### config.mk
export PLATFORM = ihp-sg13g2
export DESIGN_NAME = urng_sched
export DESIGN_NICKNAME = d
export VERILOG_FILES = /design/src/rtl/awgn_pkg.sv /design/src/rtl/taus_step.sv /design/src/rtl/urng_sched.sv
export SDC_FILE = /design/constraint.sdc
export NUM_CORES = 1
export LEC_CHECK = 0
export ABC_CLOCK_PERIOD_IN_PS = 1130
export BUFFER_PORTS_ARGS = -buffer_cell sg13g2_buf_2
export CAP_MARGIN = 10
export CORE_ASPECT_RATIO = 1.5
export CORE_MARGIN = 22
export CORE_UTILIZATION = 52
export DETAILED_ROUTE_END_ITERATION = 7
export GPL_ROUTABILITY_DRIVEN = 0
export GPL_TIMING_DRIVEN = 1
export PLACE_DENSITY = 0.82
export SYNTH_ARGS = -nofsm -noshare
export SYNTH_HDL_FRONTEND = slang
export SYNTH_SLANG_ARGS = --single-unit
### constraint.sdc
create_clock -name clock -period 1.13 [get_ports clock]
set_input_delay 0.113 -clock clock [delete_from_list [all_inputs] [get_ports clock]]
set_output_delay 0.113 -clock clock [all_outputs]
set_load 0.01 [all_outputs]
### src/rtl/awgn_pkg.sv
// awgn_pkg: shared constants, FSM state type and round-robin index helper for the AWGN datapath.
package awgn_pkg;

    localparam logic [31:0] TAUS_S0_INIT  = 32'hE0E0E0E0;
    localparam logic [31:0] TAUS_S1_INIT  = 32'h0D0D0D0D;
    localparam logic [31:0] TAUS_S2_INIT  = 32'hAA00AA00;

    localparam logic [31:0] TAUS_S0_FLOOR = 32'h0000_0002;
    localparam logic [31:0] TAUS_S1_FLOOR = 32'h0000_0008;
    localparam logic [31:0] TAUS_S2_FLOOR = 32'h0000_0010;

    typedef enum logic {WARM, RUN} urng_sched_state_t;

    function automatic int rr_idx(input int p, input int i, input int n);
        return (p + i) % n;
    endfunction

endpackage

### src/rtl/taus_step.sv
// taus_step: one combinational step of the three-component Tausworthe generator plus its output word.
module taus_step (
    input  logic [31:0] i_s0,
    input  logic [31:0] i_s1,
    input  logic [31:0] i_s2,
    output logic [31:0] o_s0,
    output logic [31:0] o_s1,
    output logic [31:0] o_s2,
    output logic [31:0] o_word
);

    assign o_s0   = ((i_s0 & 32'hFFFFFFFE) << 12) ^ (((i_s0 << 13) ^ i_s0) >> 19);
    assign o_s1   = ((i_s1 & 32'hFFFFFFF8) << 4)  ^ (((i_s1 << 2)  ^ i_s1) >> 25);
    assign o_s2   = ((i_s2 & 32'hFFFFFFF0) << 17) ^ (((i_s2 << 3)  ^ i_s2) >> 11);
    assign o_word = i_s0 ^ i_s1 ^ i_s2;

endmodule

### src/rtl/urng_sched.sv
// urng_sched: round-robin scheduler sharing one Tausworthe generator among N_REQ requesters,
// with seed loading, warm-up discard and one generator advance per grant.
module urng_sched
    import awgn_pkg::*;
#(
    parameter int N_REQ  = 4,
    parameter int WARMUP = 8
) (
    input  logic                     clock,
    input  logic                     reset,
    input  logic                     seed_load,
    input  logic [31:0]              seed_s0,
    input  logic [31:0]              seed_s1,
    input  logic [31:0]              seed_s2,
    input  logic [N_REQ-1:0]         req,
    output logic [N_REQ-1:0]         gnt,
    output logic                     rand_valid,
    output logic [31:0]              rand_data,
    output logic [$clog2(N_REQ)-1:0] rand_id,
    output logic                     ready
);

    localparam int IW = $clog2(N_REQ);

    urng_sched_state_t r_state;
    logic [7:0]        r_cnt;
    logic [31:0]       r_s0, r_s1, r_s2;
    logic [IW-1:0]     r_ptr;
    logic [N_REQ-1:0]  r_gnt;
    logic              r_valid;
    logic [31:0]       r_data;
    logic [IW-1:0]     r_id;
    logic              r_ready;

    logic [31:0]       w_n0, w_n1, w_n2, w_word;
    logic              w_found;
    logic [IW-1:0]     w_cand, w_win, w_ptr_nxt;

    taus_step u_step (
        .i_s0  (r_s0),
        .i_s1  (r_s1),
        .i_s2  (r_s2),
        .o_s0  (w_n0),
        .o_s1  (w_n1),
        .o_s2  (w_n2),
        .o_word(w_word)
    );

    // Scan from the farthest offset down so the requester closest to r_ptr wins last.
    always_comb begin
        w_found = 1'b0;
        w_win   = '0;
        w_cand  = '0;
        for (int i = N_REQ - 1; i >= 0; i--) begin
            w_cand = IW'(rr_idx(int'(r_ptr), i, N_REQ));
            if (req[w_cand]) begin
                w_found = 1'b1;
                w_win   = w_cand;
            end
        end
        w_ptr_nxt = IW'(rr_idx(int'(w_win), 1, N_REQ));
    end

    always_ff @(posedge clock) begin
        if (reset) begin
            r_state <= WARM;
            r_cnt   <= 8'(WARMUP);
            r_s0    <= TAUS_S0_INIT;
            r_s1    <= TAUS_S1_INIT;
            r_s2    <= TAUS_S2_INIT;
            r_ptr   <= '0;
            r_gnt   <= '0;
            r_valid <= 1'b0;
            r_data  <= '0;
            r_id    <= '0;
            r_ready <= 1'b0;
        end else begin
            r_gnt   <= '0;
            r_valid <= 1'b0;
            if (seed_load) begin
                r_state <= WARM;
                r_cnt   <= 8'(WARMUP);
                r_s0    <= seed_s0 | TAUS_S0_FLOOR;
                r_s1    <= seed_s1 | TAUS_S1_FLOOR;
                r_s2    <= seed_s2 | TAUS_S2_FLOOR;
                r_ready <= 1'b0;
            end else if (r_state == WARM) begin
                if (r_cnt == 8'd0) begin
                    r_state <= RUN;
                    r_ready <= 1'b1;
                end else begin
                    r_s0  <= w_n0;
                    r_s1  <= w_n1;
                    r_s2  <= w_n2;
                    r_cnt <= r_cnt - 8'd1;
                end
            end else if (w_found) begin
                r_s0    <= w_n0;
                r_s1    <= w_n1;
                r_s2    <= w_n2;
                r_gnt   <= N_REQ'(1) << w_win;
                r_valid <= 1'b1;
                r_data  <= w_word;
                r_id    <= w_win;
                r_ptr   <= w_ptr_nxt;
            end
        end
    end

    assign gnt        = r_gnt;
    assign rand_valid = r_valid;
    assign rand_data  = r_data;
    assign rand_id    = r_id;
    assign ready      = r_ready;

endmodule

=== After elaboration in Yosys (flattened, before gate mapping) ===
Cells that the tools add are included.
Widths: inputs -> output; s select.

* Flip-flop bits (word level): 147
* Bits in latches: 0
* Bits in writable memories: 0
* ROM bits: 0
* Bits of input ports: 103
* Output and inout bits: 40
* Memories kept: 0

* $add $sub $neg: 5
* Multiply operators: 0
* Divide/modulo/power cells: 0
* Magnitude comparators: 4
* Eq/ne operators: 4
* Shift-type cells: 1
* Muxes and demuxes: 31
* Bitwise operators: 12
* Reduce and logical (&&, ||, !) cells: 9

{| class="wikitable"
|+ Operators with widths
! cell !! count
|-
| $mux 32 || 12
|-
| $xor 32x32->32 || 5
|-
| $xor 32x13->32 || 1
|-
| $xor 32x21->32 || 1
|-
| $xor 32x7->32 || 1
|-
| $lt 2x3->1 const B || 4
|-
| $mux 1 || 11
|-
| $bmux 1 s2 || 4
|-
| $logic_not 8->1 || 1
|-
| $mux 2 || 4
|-
| $reduce_and 2->1 || 4
|-
| $sub 8x1->8 const B || 1
|-
| $add 2x1->2 const B || 2
|-
| $add 2x2->2 const B || 2
|-
| $not 1->1 || 4
|-
| $reduce_or 4->1 || 1
|-
| $shl 1x2->4 const A || 1
|-
| $ne 3x2->1 const B || 1
|-
| $ne 3x3->1 const B || 1
|-
| $reduce_and 3->1 || 1
|-
| $reduce_or 3->1 || 1
|-
| $ne 2x1->1 const B || 1
|-
| $ne 2x2->1 const B || 1
|-
| $reduce_or 2->1 || 1
|}

=== Depth between registers and ports, before layout ===
Gate-level depths: netlist of the first run.

* Word-level depth: 10
* Depth in mapped cells: 9
* Mapped depth without buffers: 5

=== By module ===
From an unflattened synthesis of the first run, not the netlist that was laid out.

* Cells, all modules: 917
* Area, all modules: 16173.5 um^2

{| class="wikitable"
|+ Modules (own cells, without submodules)
! module !! times used !! cells each !! area each (um^2) !! seq. area each (um^2)
|-
| urng_sched || 1 || 757 || 14250.3 || 7201.4
|-
| taus_step || 1 || 160 || 1923.3 || 0.0
|}

=== Worst setup path after synthesis of the first run ===
Ideal clock, no wire load.

* Kind: register -> register
* Start: register r_cnt[0]
* End: register r_s1[10]
* Library setup time: 0.138 ns
* Data arrival time: 1.003 ns
* Slack: -0.011 ns
* Stages on the path, launching flop included: 9
* Buffers on the path: 3
* Clock period less this slack: 1.141 ns
* Cells stage by stage: dfrbpq_1 nor4_2 a21o_1 buf_2 nand2_2 buf_8 buf_8 nor3_1 a221oi_1

* Cells in the longest elaborated chain, start to end: 3

{| class="wikitable"
|+ RTL lines
! what !! line !! source
|-
| start: declaration || urng_sched.sv:26 || <nowiki>logic [7:0] r_cnt;</nowiki>
|-
| start signal: assignment || urng_sched.sv:67 || <nowiki>r_cnt <= 8'(WARMUP);</nowiki>
|-
| start signal: assignment || urng_sched.sv:82 || <nowiki>r_cnt <= 8'(WARMUP);</nowiki>
|-
| start signal: assignment || urng_sched.sv:95 || <nowiki>r_cnt <= r_cnt - 8'd1;</nowiki>
|-
| $logic_not 8->1 || urng_sched.sv:88 || <nowiki>if (r_cnt == 8'd0) begin</nowiki>
|-
| $ne 3x3->1 (no line) || n/a ||
|-
| $reduce_and 2->1 (no line) || n/a ||
|-
| end signal: assignment || urng_sched.sv:84 || <nowiki>r_s1 <= seed_s1 | TAUS_S1_FLOOR;</nowiki>
|-
| end signal: assignment || urng_sched.sv:93 || <nowiki>r_s1 <= w_n1;</nowiki>
|-
| end signal: assignment || urng_sched.sv:99 || <nowiki>r_s1 <= w_n1;</nowiki>
|-
| end: declaration || urng_sched.sv:27 || <nowiki>logic [31:0] r_s0, r_s1, r_s2;</nowiki>
|}

Every way passes these cells.
A chain may end at the register's enable or synchronous reset.

=== Worst setup path in the final report of the first run ===
* Start: register r_cnt[7]
* End: register r_s2[0]

* Cells in the longest elaborated chain, start to end: 3

{| class="wikitable"
|+ RTL lines
! what !! line !! source
|-
| $logic_not 8->1 || urng_sched.sv:88 ||
|-
| $ne 3x3->1 (no line) || n/a ||
|-
| $reduce_and 2->1 (no line) || n/a ||
|-
| end signal: assignment || urng_sched.sv:85 || <nowiki>r_s2 <= seed_s2 | TAUS_S2_FLOOR;</nowiki>
|-
| end signal: assignment || urng_sched.sv:94 || <nowiki>r_s2 <= w_n2;</nowiki>
|-
| end signal: assignment || urng_sched.sv:100 || <nowiki>r_s2 <= w_n2;</nowiki>
|-
| end: declaration || urng_sched.sv:27 ||
|}

Every way passes these cells.

==> flow_metrics.py, run 1 <==
metrics = {
    "floorplan": {
        "core_sq_mm": 0.0282,
        "die-area_sq_mm": 0.0459,
        "tap-cell-count": 0,
        "rows": 54,
        "io_pins": 143,
        "initial_core_util": 0.530,
        "die_x_um": 182,
        "dieHeight_um": 252,
    },
    "layout": {
        "final_common_cell": "buf_2",
        "instances_no_fill": 1438,
        "nets": 1530,
        "filler_cell_count": 800,
        "utilization": 0.828,
        "insertedDiodeCount": 0,
        "postLayoutCellArea_sq_mm": 0.0234,
        "syn2layout_area_growth_pct": 56.5,
        "drive_gt1_frac": 0.312,
        "layout_common_cells": "buf_2 (179), tiehi (147), dfrbpq_1 (141), a21oi_1 (96), dlygate4sd3_1 (91)",
    },
    "power": {
        "ir_worst_vdd_mv": 9.98,
        "swShare": 0.238,
        "seq_power_share": 0.454,
        "p_per_area_mw_per_mm2": 740,
        "p_switching_uw": 4130,
        "p_leak_uw": 0.579,
        "pwr-share-clk": 0.366,
        "p_int_uw": 13200,
        "p_comb_frac": 0.179,
    },
    "clocking": {
        "clock_latency_ps": 380,
        "cts_htree_levels": 5,
        "cts_sinks": 147,
        "root_buffer": "buf_8",
        "clk_pin_slew_worst_paths_ps": 30,
        "cts_made_buffers": 49,
        "cts_max_path_buffers": 3,
        "cts_tree": "done",
    },
    "placed_design": {
        "placed_cells": 1255,
        "dp_worst_setup_slack_ps": -301,
        "numPortBuffers": 139,
        "dp_hpwl_um": 31400,
        "place_area_sq_mm": 0.0181,
    },
    "global_routing": {
        "antenna_found_initial": 0,
        "grt_pass1_vias": 9126,
        "grt_max_degree": 17,
        "grt_overflow": 0,
        "track_usage": 0.147,
        "grt_pass1_wl_um": 73100,
    },
    "drt": {
        "final_antenna_net_count": 0,
        "vias": 10175,
        "route.detailed.drc": 0,
        "wirelength_um": 58400,
        "viasPerCell": 7.08,
        "dr.pass1.iters": 5,
        "drt-wirelength-per-cell_um": 40.6,
        "drt_iter0_markers": 1359,
    },
    "setup_path": {
        "path_depth": 8,
        "cpMaxStageDelayCell": "nor4_2",
        "crit_type": "reg -> reg",
        "r2r_start": "r_cnt[7]",
        "cp_max_fo": 8,
        "crit_family": "simple AND/OR/NAND/NOR gates",
        "crit_buf_inv": 3,
        "worst_setup_path_end_kind": "flip-flop",
        "crit_chain": "nor4_2, a21oi_2, nor2_2, buf_8, buf_16, buf_2, o21ai_1, a21oi_1",
        "cpPeakStageDelay_ps": 210,
        "ff2ff_path_depth": 8,
        "startpoint": "r_cnt[7]",
        "critPathArrivalTime_ps": 1560,
        "required_ps": 1370,
        "startpoint_type": "flip-flop",
    },
    "timing": {
        "slew_headroom": 0.890,
        "clock_skew_ps": 13.1,
        "grt_setup_unrepaired": "true",
        "setup_viol": 100,
        "tightest_slew_ps": 275,
        "hold_violations": 0,
        "max_clock_freq_ghz": 0.754,
        "fin_crit_ps": 1330,
        "drv_slew": 0,
        "timing.final.ws_setup_ps": -196,
        "fin_crit_sh": 1.17,
        "final.setup.tns_ps": -11410,
        "drv_fanout": 1,
    },
    "flow_run": {
        "max_cap_violations": 0,
    },
    "logic_synthesis": {
        "ys_ff_latch": 147,
        "synth.cell_area_sq_mm": 0.0149,
        "synthDistinctLibCells": 33,
        "yosys_warnings": 1,
        "avgSynthCellArea_sq_um": 16.7,
        "yosysSeqAreaShare": 0.482,
        "synth_flop_cell": "dfrbpq_1",
        "synth_cells": 894,
    },
    "min_path": {
        "hold_path_class": "in -> reg",
        "worstHoldPathCells": 3,
        "min-delay-start": "seed_s0[15]",
    },
    "run_status": {
        "failed_checks": "max-fanout violations, negative setup slack",
        "outcome": "complete, but fails checks",
    },
}
-- routing by layer --
| layer | vias to the layer above | wire, um | GRT usage |
|---|---|---|---|
| Metal5 | - | 111 | 0 |
| Metal4 | 42 | 12400 | 0.0595 |
| Metal3 | 1164 | 19900 | 0.177 |
| Metal2 | 4798 | 25900 | 0.387 |
| Metal1 | 4171 | - | - |
-- flip-flops by register name, summed over array words and instances (netlist names), 2 cells and up --
register	flops
r_s0	32
r_s1	32
r_s2	32
rand_data	32
r_cnt	8
gnt	4
r_ptr	2
rand_id	2
-- worst reg2reg max path, stage by stage, from the launching register on --
cell and delay, ps:
dfrbpq_1 180, nor4_2 210, a21oi_2 130, nor2_2 160
buf_8 150, buf_16 90, buf_2 80, o21ai_1 100
a21oi_1 110
-- power groups by stage --
| stage | clock, uW | sequential [uW] | combinational [uW] |
|---|---|---|---|
| 6_report | 6340 | 7860 | 3110 |
| 3_3_place_gp | 0 | 7820 | 1810 |
| 3_5_place_dp | 0 | 7830 | 1860 |
| 4_1_cts | 6090 | 7790 | 2400 |
| 2_1_floorplan | 0 | 7650 | 1230 |
| 5_1_grt | 6530 | 7870 | 3210 |
-- cell usage after synthesis (2+ instances only) --
| cell | number | area share |
|---|---|---|
| a21o_1 | 2 | 0.0017 |
| a21oi_1 | 120 | 0.073 |
| a221oi_1 | 20 | 0.019 |
| a22oi_1 | 33 | 0.024 |
| and2_1 | 5 | 0.0030 |
| buf_1 | 48 | 0.023 |
| buf_2 | 18 | 0.011 |
| buf_4 | 10 | 0.0097 |
| buf_8 | 9 | 0.014 |
| dfrbpq_1 | 147 | 0.48 |
| inv_1 | 42 | 0.015 |
| mux2_1 | 4 | 0.0049 |
| nand2_1 | 38 | 0.018 |
| nand2b_1 | 2 | 0.0012 |
| nor2_1 | 76 | 0.037 |
| nor2b_1 | 3 | 0.0018 |
| nor3_1 | 79 | 0.048 |
| nor3_2 | 13 | 0.014 |
| nor4_1 | 34 | 0.025 |
| nor4_2 | 19 | 0.028 |
| o21ai_1 | 45 | 0.027 |
| or2_1 | 9 | 0.0055 |
| xnor2_1 | 75 | 0.073 |
| xor2_1 | 34 | 0.033 |
-- area by class of cell --
class	count	area, sq um	share of cell area
clock buffer	49	1500	0.0643
multi-input combinational	618	7500	0.321
inverter	43	240	0.0102
clock inverter	13	70.8	0.00303
sequential	147	7210	0.309
timing repair buffer	421	5790	0.248
tie	147	1070	0.0456
-- through the flow --
step,hold slack [ps],power (uW)
final,45.5,17300
after global routing,30.8,17600
after CTS,7.40,16300
after detailed placement,292,9690
after global placement,272,9630
after floorplan,223,8880
-- final timing paths --
check / end / slack [ps]
max: r_s2[0] / -200
min reg2reg: rand_id[0] / 290
max reg2reg: r_s2[0] / -200
min: r_s0[15] / 50
-- kinds of logic (layout without fill, tap and decap cells) --
logic type	Yosys count	after routing	synth area share
simple gates	284	284	0.186
compound gates	221	221	0.146
flops	147	147	0.482
buf+inv	128	526	0.0742
xor+xnor	109	109	0.106
mux	4	4	0.00486
other cells	1	147	0.000486
-- repair_timing --
action                                  CTS  global route
hold buffers                             89             2
endpoints found under the hold margin    89             2
endpoints found under the setup margin   94           118
cloned                                    0             0
pin swaps                               105            58
gates resized for setup                 106           110
setup buffers                            17            22
(Power assumes the default switching activity.)
==> run 2: changes to the inputs <==
Settings changed: CORE_UTILIZATION 52 to 45, PLACE_DENSITY 0.82 to 0.72.
==> run 2 against run 1 <==
Net effect: the run still ends with max-fanout violations, negative setup slack unresolved; clock-buffer cell count is the same; power decreased by 4.5%; largest cell class is now flip-flops and latches; die area increased by 12%; clock skew shrank 2.9 ps; worst setup slack better by 64 ps; global-route usage down 3.6 points; maximum frequency rose by 5.0%; sequential power shrank 0.8%; clock power is 3% lower; critical path type unchanged.
==> flow_metrics.py, run 2 (synthesis gave the netlist of run 1 again) <==
metrics = {
    "setup_path": {
        "cpMaxStageDelayCell": "nor4_2",
        "startpoint_type": "flip-flop",
        "required_ps": 1360,
        "ff2ff_path_depth": 9,
        "worst_setup_path_end_kind": "flip-flop",
        "cpPeakStageDelay_ps": 200,
        "crit_buf_inv": 4,
        "cp_max_fo": 8,
        "path_depth": 9,
        "crit_family": "buffers and inverters",
        "crit_chain": "nor4_2, a21oi_2, nor2_2, buf_2, buf_8, buf_2, buf_8, nor2_1, o21ai_1",
        "critPathArrivalTime_ps": 1490,
        "crit_type": "reg -> reg",
    },
    "timing": {
        "timing.final.ws_setup_ps": -133,
        "drv_fanout": 1,
        "clock_skew_ps": 10.2,
        "grt_setup_unrepaired": "true",
        "fin_crit_sh": 1.12,
        "fin_crit_ps": 1260,
        "final.setup.tns_ps": -5750,
        "setup_viol": 94,
        "hold_violations": 0,
        "whs_ps": 2.82,
        "tightest_slew_ps": 278,
        "slew_headroom": 0.889,
        "drv_slew": 0,
        "max_clock_freq_ghz": 0.792,
    },
    "floorplan": {
        "initial_core_util": 0.459,
        "dieHeight_um": 267,
        "core_sq_mm": 0.0325,
        "rows": 58,
        "die_x_um": 193,
        "tap-cell-count": 0,
        "io_pins": 143,
        "die-area_sq_mm": 0.0515,
    },
    "drt": {
        "dr.pass1.iters": 5,
        "route.detailed.drc": 0,
        "viasPerCell": 5.98,
        "final_antenna_net_count": 0,
        "wirelength_um": 43500,
        "drt-wirelength-per-cell_um": 30.5,
        "vias": 8510,
        "drt_iter0_markers": 591,
    },
    "clocking": {
        "root_buffer": "buf_8",
        "cts_sinks": 147,
        "cts_made_buffers": 49,
        "cts_htree_levels": 5,
        "cts_max_path_buffers": 3,
        "clock_latency_ps": 370,
        "cts_tree": "done",
        "clk_pin_slew_worst_paths_ps": 30,
    },
    "placed_design": {
        "numPortBuffers": 139,
        "placed_cells": 1264,
        "place_area_sq_mm": 0.0182,
        "dp_hpwl_um": 31800,
    },
    "layout": {
        "drive_gt1_frac": 0.273,
        "insertedDiodeCount": 0,
        "layout_common_cells": "buf_2 (169), tiehi (147), dfrbpq_1 (142), buf_1 (95), dlygate4sd3_1 (83)",
        "nets": 1516,
        "postLayoutCellArea_sq_mm": 0.0223,
        "final_common_cell": "buf_2",
        "instances_no_fill": 1424,
        "syn2layout_area_growth_pct": 49.6,
    },
    "run_status": {
        "failed_checks": "max-fanout violations, negative setup slack",
        "outcome": "complete, but fails checks",
    },
    "power": {
        "p_leak_uw": 0.845,
        "p_per_area_mw_per_mm2": 740,
        "ir_worst_vdd_mv": 9.12,
    },
    "global_routing": {
        "grt_pass1_wl_um": 63100,
        "grt_max_degree": 17,
        "grt_overflow": 0,
        "antenna_found_initial": 0,
        "track_usage": 0.111,
        "grt_pass1_vias": 8510,
    },
    "min_path": {
        "hold_path_class": "in -> reg",
        "worstHoldPathCells": 3,
    },
    "flow_run": {
        "max_cap_violations": 0,
    },
}
run 2: changes by cell type in the layout (fill, tap and decap cells not counted), sizes merged:
cell	previous run	this run
dlygate4sd3	91	83
buf	379	373
run 2: repair_timing:
action	CTS	global route
hold endpoints to repair	82	1
resized for setup	102	40
setup buffers	13	5
hold buffers	82	1
pin swaps	43	20
endpoints found under the setup margin	95	136
cloned	0	0
run 2: per-layer routing:
layer | track usage | up-vias | wire length [um]
Metal1 | - | 4147 | -
Metal2 | 0.289 | 3889 | 22400
Metal3 | 0.147 | 472 | 16200
Metal4 | 0.0234 | 2 | 4850
Metal5 | 0 | - | 7
run 2: final timing paths:
check               from       end  slack (ps)
max             r_cnt[2]   r_s1[3]        -130
max reg2reg     r_cnt[2]   r_s1[3]        -130
min          seed_s2[26]  r_s2[26]           3
min reg2reg        ready     ready         290
run 2: where the power goes:
group / total, uW / switching, uW / internal (uW)
combinational: 2580 / 1260 / 1330
clock: 6150 / 1920 / 4230
sequential: 7800 / 378 / 7420
total: 16500 / 3550 / 13000
run 2: through the flow:
stage	utilization	setup slack [ps]	total power (uW)
after floorplan	-	13.5	8880
after global routing	0.687	-242	17000
after detailed placement	0.560	-189	9740
final	0.687	-133	16500
after global placement	0.560	-170	9720
after CTS	0.676	-121	16400
run 2: area by class of cell:
cell class                 count  area (sq um)
sequential                   147          7210
clock buffer                  49          1500
timing repair buffer         407          5190
inverter                      43           240
fill                        1460         10200
clock inverter                13          70.8
multi-input combinational    618          7070
tie                          147          1070
run 2: tightest hold or removal path: stages:
cell and delay [ps]:
buf_2 60, nor2_1 100, nor4_1 60
==> run 3: changes to the inputs <==
==> constraint.sdc (replaced) <==
create_clock -name clock -period 1.13 [get_ports clock]
set_input_delay 0.1695 -clock clock [delete_from_list [all_inputs] [get_ports clock]]
set_output_delay 0.1695 -clock clock [all_outputs]
set_load 0.01 [all_outputs]
==> run 3 against run 2 <==
Net effect: global-route usage shrank 0.52 points; the flow still finishes with violations (max-fanout violations, negative setup slack); flip-flop and latch count is the same; first-iteration DRC count shrank 17%; clock skew grew 1.2 ps; clock-buffer cell count is the same; critical path depth shrank 1; register-to-register slack is essentially flat; final area shrank 2.2%; core utilization shrank 1.5 points; sequential power is essentially flat; die area is the same; cell count shrank 2.7%.
==> flow_metrics.py, run 3 (synthesis gave the netlist of run 1 again) <==
metrics = {
    "flow_run": {
        "max_cap_violations": 0,
    },
    "layout": {
        "insertedDiodeCount": 0,
        "final_common_cell": "buf_2",
        "seq_area_sq_mm": 0.00721,
        "postLayoutCellArea_sq_mm": 0.0219,
        "multi_input_area_sq_mm": 0.00719,
        "layout_common_cells": "buf_2 (171), tiehi (147), dfrbpq_1 (143), a21oi_1 (105), buf_1 (102)",
        "filler_cell_count": 1513,
        "drive_gt1_frac": 0.281,
        "nets": 1478,
        "syn2layout_area_growth_pct": 46.3,
    },
    "power": {
        "swShare": 0.214,
        "p_per_area_mw_per_mm2": 752,
        "seq_power_share": 0.474,
        "pwr-share-clk": 0.374,
        "total_power_uw": 16400,
        "p_int_uw": 12900,
        "ir_worst_vdd_mv": 16.3,
        "p_comb_frac": 0.152,
        "p_leak_uw": 0.856,
        "p_switching_uw": 3510,
    },
    "placed_design": {
        "dp_hpwl_um": 32000,
        "place_area_sq_mm": 0.0182,
        "numPortBuffers": 139,
    },
    "timing": {
        "drv_fanout": 1,
        "hold_violations": 0,
        "final.setup.tns_ps": -5600,
        "whs_ps": 6.71,
        "clock_skew_ps": 11.4,
        "drv_slew": 0,
        "tightest_slew_ps": 247,
        "slew_headroom": 0.901,
        "fin_crit_sh": 1.10,
        "max_clock_freq_ghz": 0.801,
        "fin_crit_ps": 1250,
        "timing.final.ws_setup_ps": -118,
        "grt_setup_unrepaired": "true",
        "setup_viol": 92,
    },
    "global_routing": {
        "grt_max_degree": 17,
        "antenna_found_initial": 0,
        "grt_pass1_wl_um": 60200,
        "grt_pass1_vias": 8114,
        "grt_overflow": 0,
        "track_usage": 0.106,
    },
    "drt": {
        "drt-wirelength-per-cell_um": 30.2,
        "final_antenna_net_count": 0,
        "viasPerCell": 6.00,
        "wirelength_um": 41900,
        "vias": 8322,
        "route.detailed.drc": 0,
        "dr.pass1.iters": 6,
        "drt_iter0_markers": 489,
    },
    "floorplan": {
        "io_pins": 143,
        "dieHeight_um": 267,
        "die_x_um": 193,
        "tap-cell-count": 0,
        "die-area_sq_mm": 0.0515,
        "rows": 58,
        "initial_core_util": 0.459,
        "core_sq_mm": 0.0325,
    },
    "min_path": {
        "hold_path_class": "in -> reg",
    },
    "setup_path": {
        "crit_type": "reg -> reg",
        "cp_max_fo": 8,
        "critPathArrivalTime_ps": 1490,
        "required_ps": 1370,
        "cpPeakStageDelay_ps": 200,
        "reg2reg_setup_slack_ps": -120,
        "worst_setup_path_end_kind": "flip-flop",
        "cpMaxStageDelayCell": "nor4_2",
        "cp_common_cell": "a21oi_2",
        "crit_chain": "nor4_2, a21oi_2, nor2_2, buf_8, buf_16, buf_1, a21oi_2, o21ai_1",
        "startpoint_type": "flip-flop",
    },
    "clocking": {
        "cts_htree_levels": 5,
        "cts_tree": "done",
        "clk_pin_slew_worst_paths_ps": 30,
        "cts_made_buffers": 49,
        "cts_max_path_buffers": 3,
        "clock_latency_ps": 380,
        "cts_sinks": 147,
        "root_buffer": "buf_8",
    },
    "run_status": {
        "failed_checks": "max-fanout violations, negative setup slack",
        "outcome": "complete, but fails checks",
    },
}
==> run 3: area by class of cell <==
type                       instances  area share
sequential                       147       0.330
clock inverter                    13     0.00324
timing repair buffer             369       0.209
tie                              147      0.0488
multi-input combinational        618       0.329
clock buffer                      49      0.0688
inverter                          43      0.0110
==> run 3: metal layers <==
metal / vias up / GRT usage / wire, um
Metal5: - / 0 / 30
Metal4: 2 / 0.0117 / 3690
Metal3: 415 / 0.143 / 15900
Metal2: 3832 / 0.283 / 22300
Metal1: 4073 / - / -
==> run 3: power groups by stage <==
stage,sequential [uW],clock (uW),combinational [uW]
finish,7800,6150,2490
global route,7830,6400,2670
detailed placement,7830,0,1910
global placement,7820,0,1880
CTS,7790,6150,2240
floorplan,7650,0,1230
==> run 3: critical path: cells and delay by family, from the launching register on <==
kind,cells,cell delay [ps]
compound gates,3,300
buf+inv,3,310
simple gates,2,330
flops,1,180
==> run 3: per-stage QoR <==
stage	worst slack (ps)	utilization	cells
2_1_floorplan	13.5	-	1040
3_3_place_gp	-220	0.559	1269
3_5_place_dp	-240	0.559	1269
4_1_cts	-116	0.650	1379
5_1_grt	-187	0.672	1386
6_report	-118	0.672	1386
==> run 3: path summary, 6_finish.rpt <==
path | startpoint | endpoint | cells after the start
max | r_cnt[0] | r_s2[13] | 8
max reg2reg | r_cnt[0] | r_s2[13] | 8
min reg2reg | ready | ready | 2
min | seed_s2[31] | r_s2[31] | 3
==> run 3: timing repair <==
item                                    4_1_cts  5_1_grt
setup buffers                                 7        8
pin swaps                                    67       50
gates resized for setup                      77       67
endpoints found under the setup margin       97      110
endpoints found under the hold margin        41        2
hold buffers                                 41        2
cloned                                        0        0
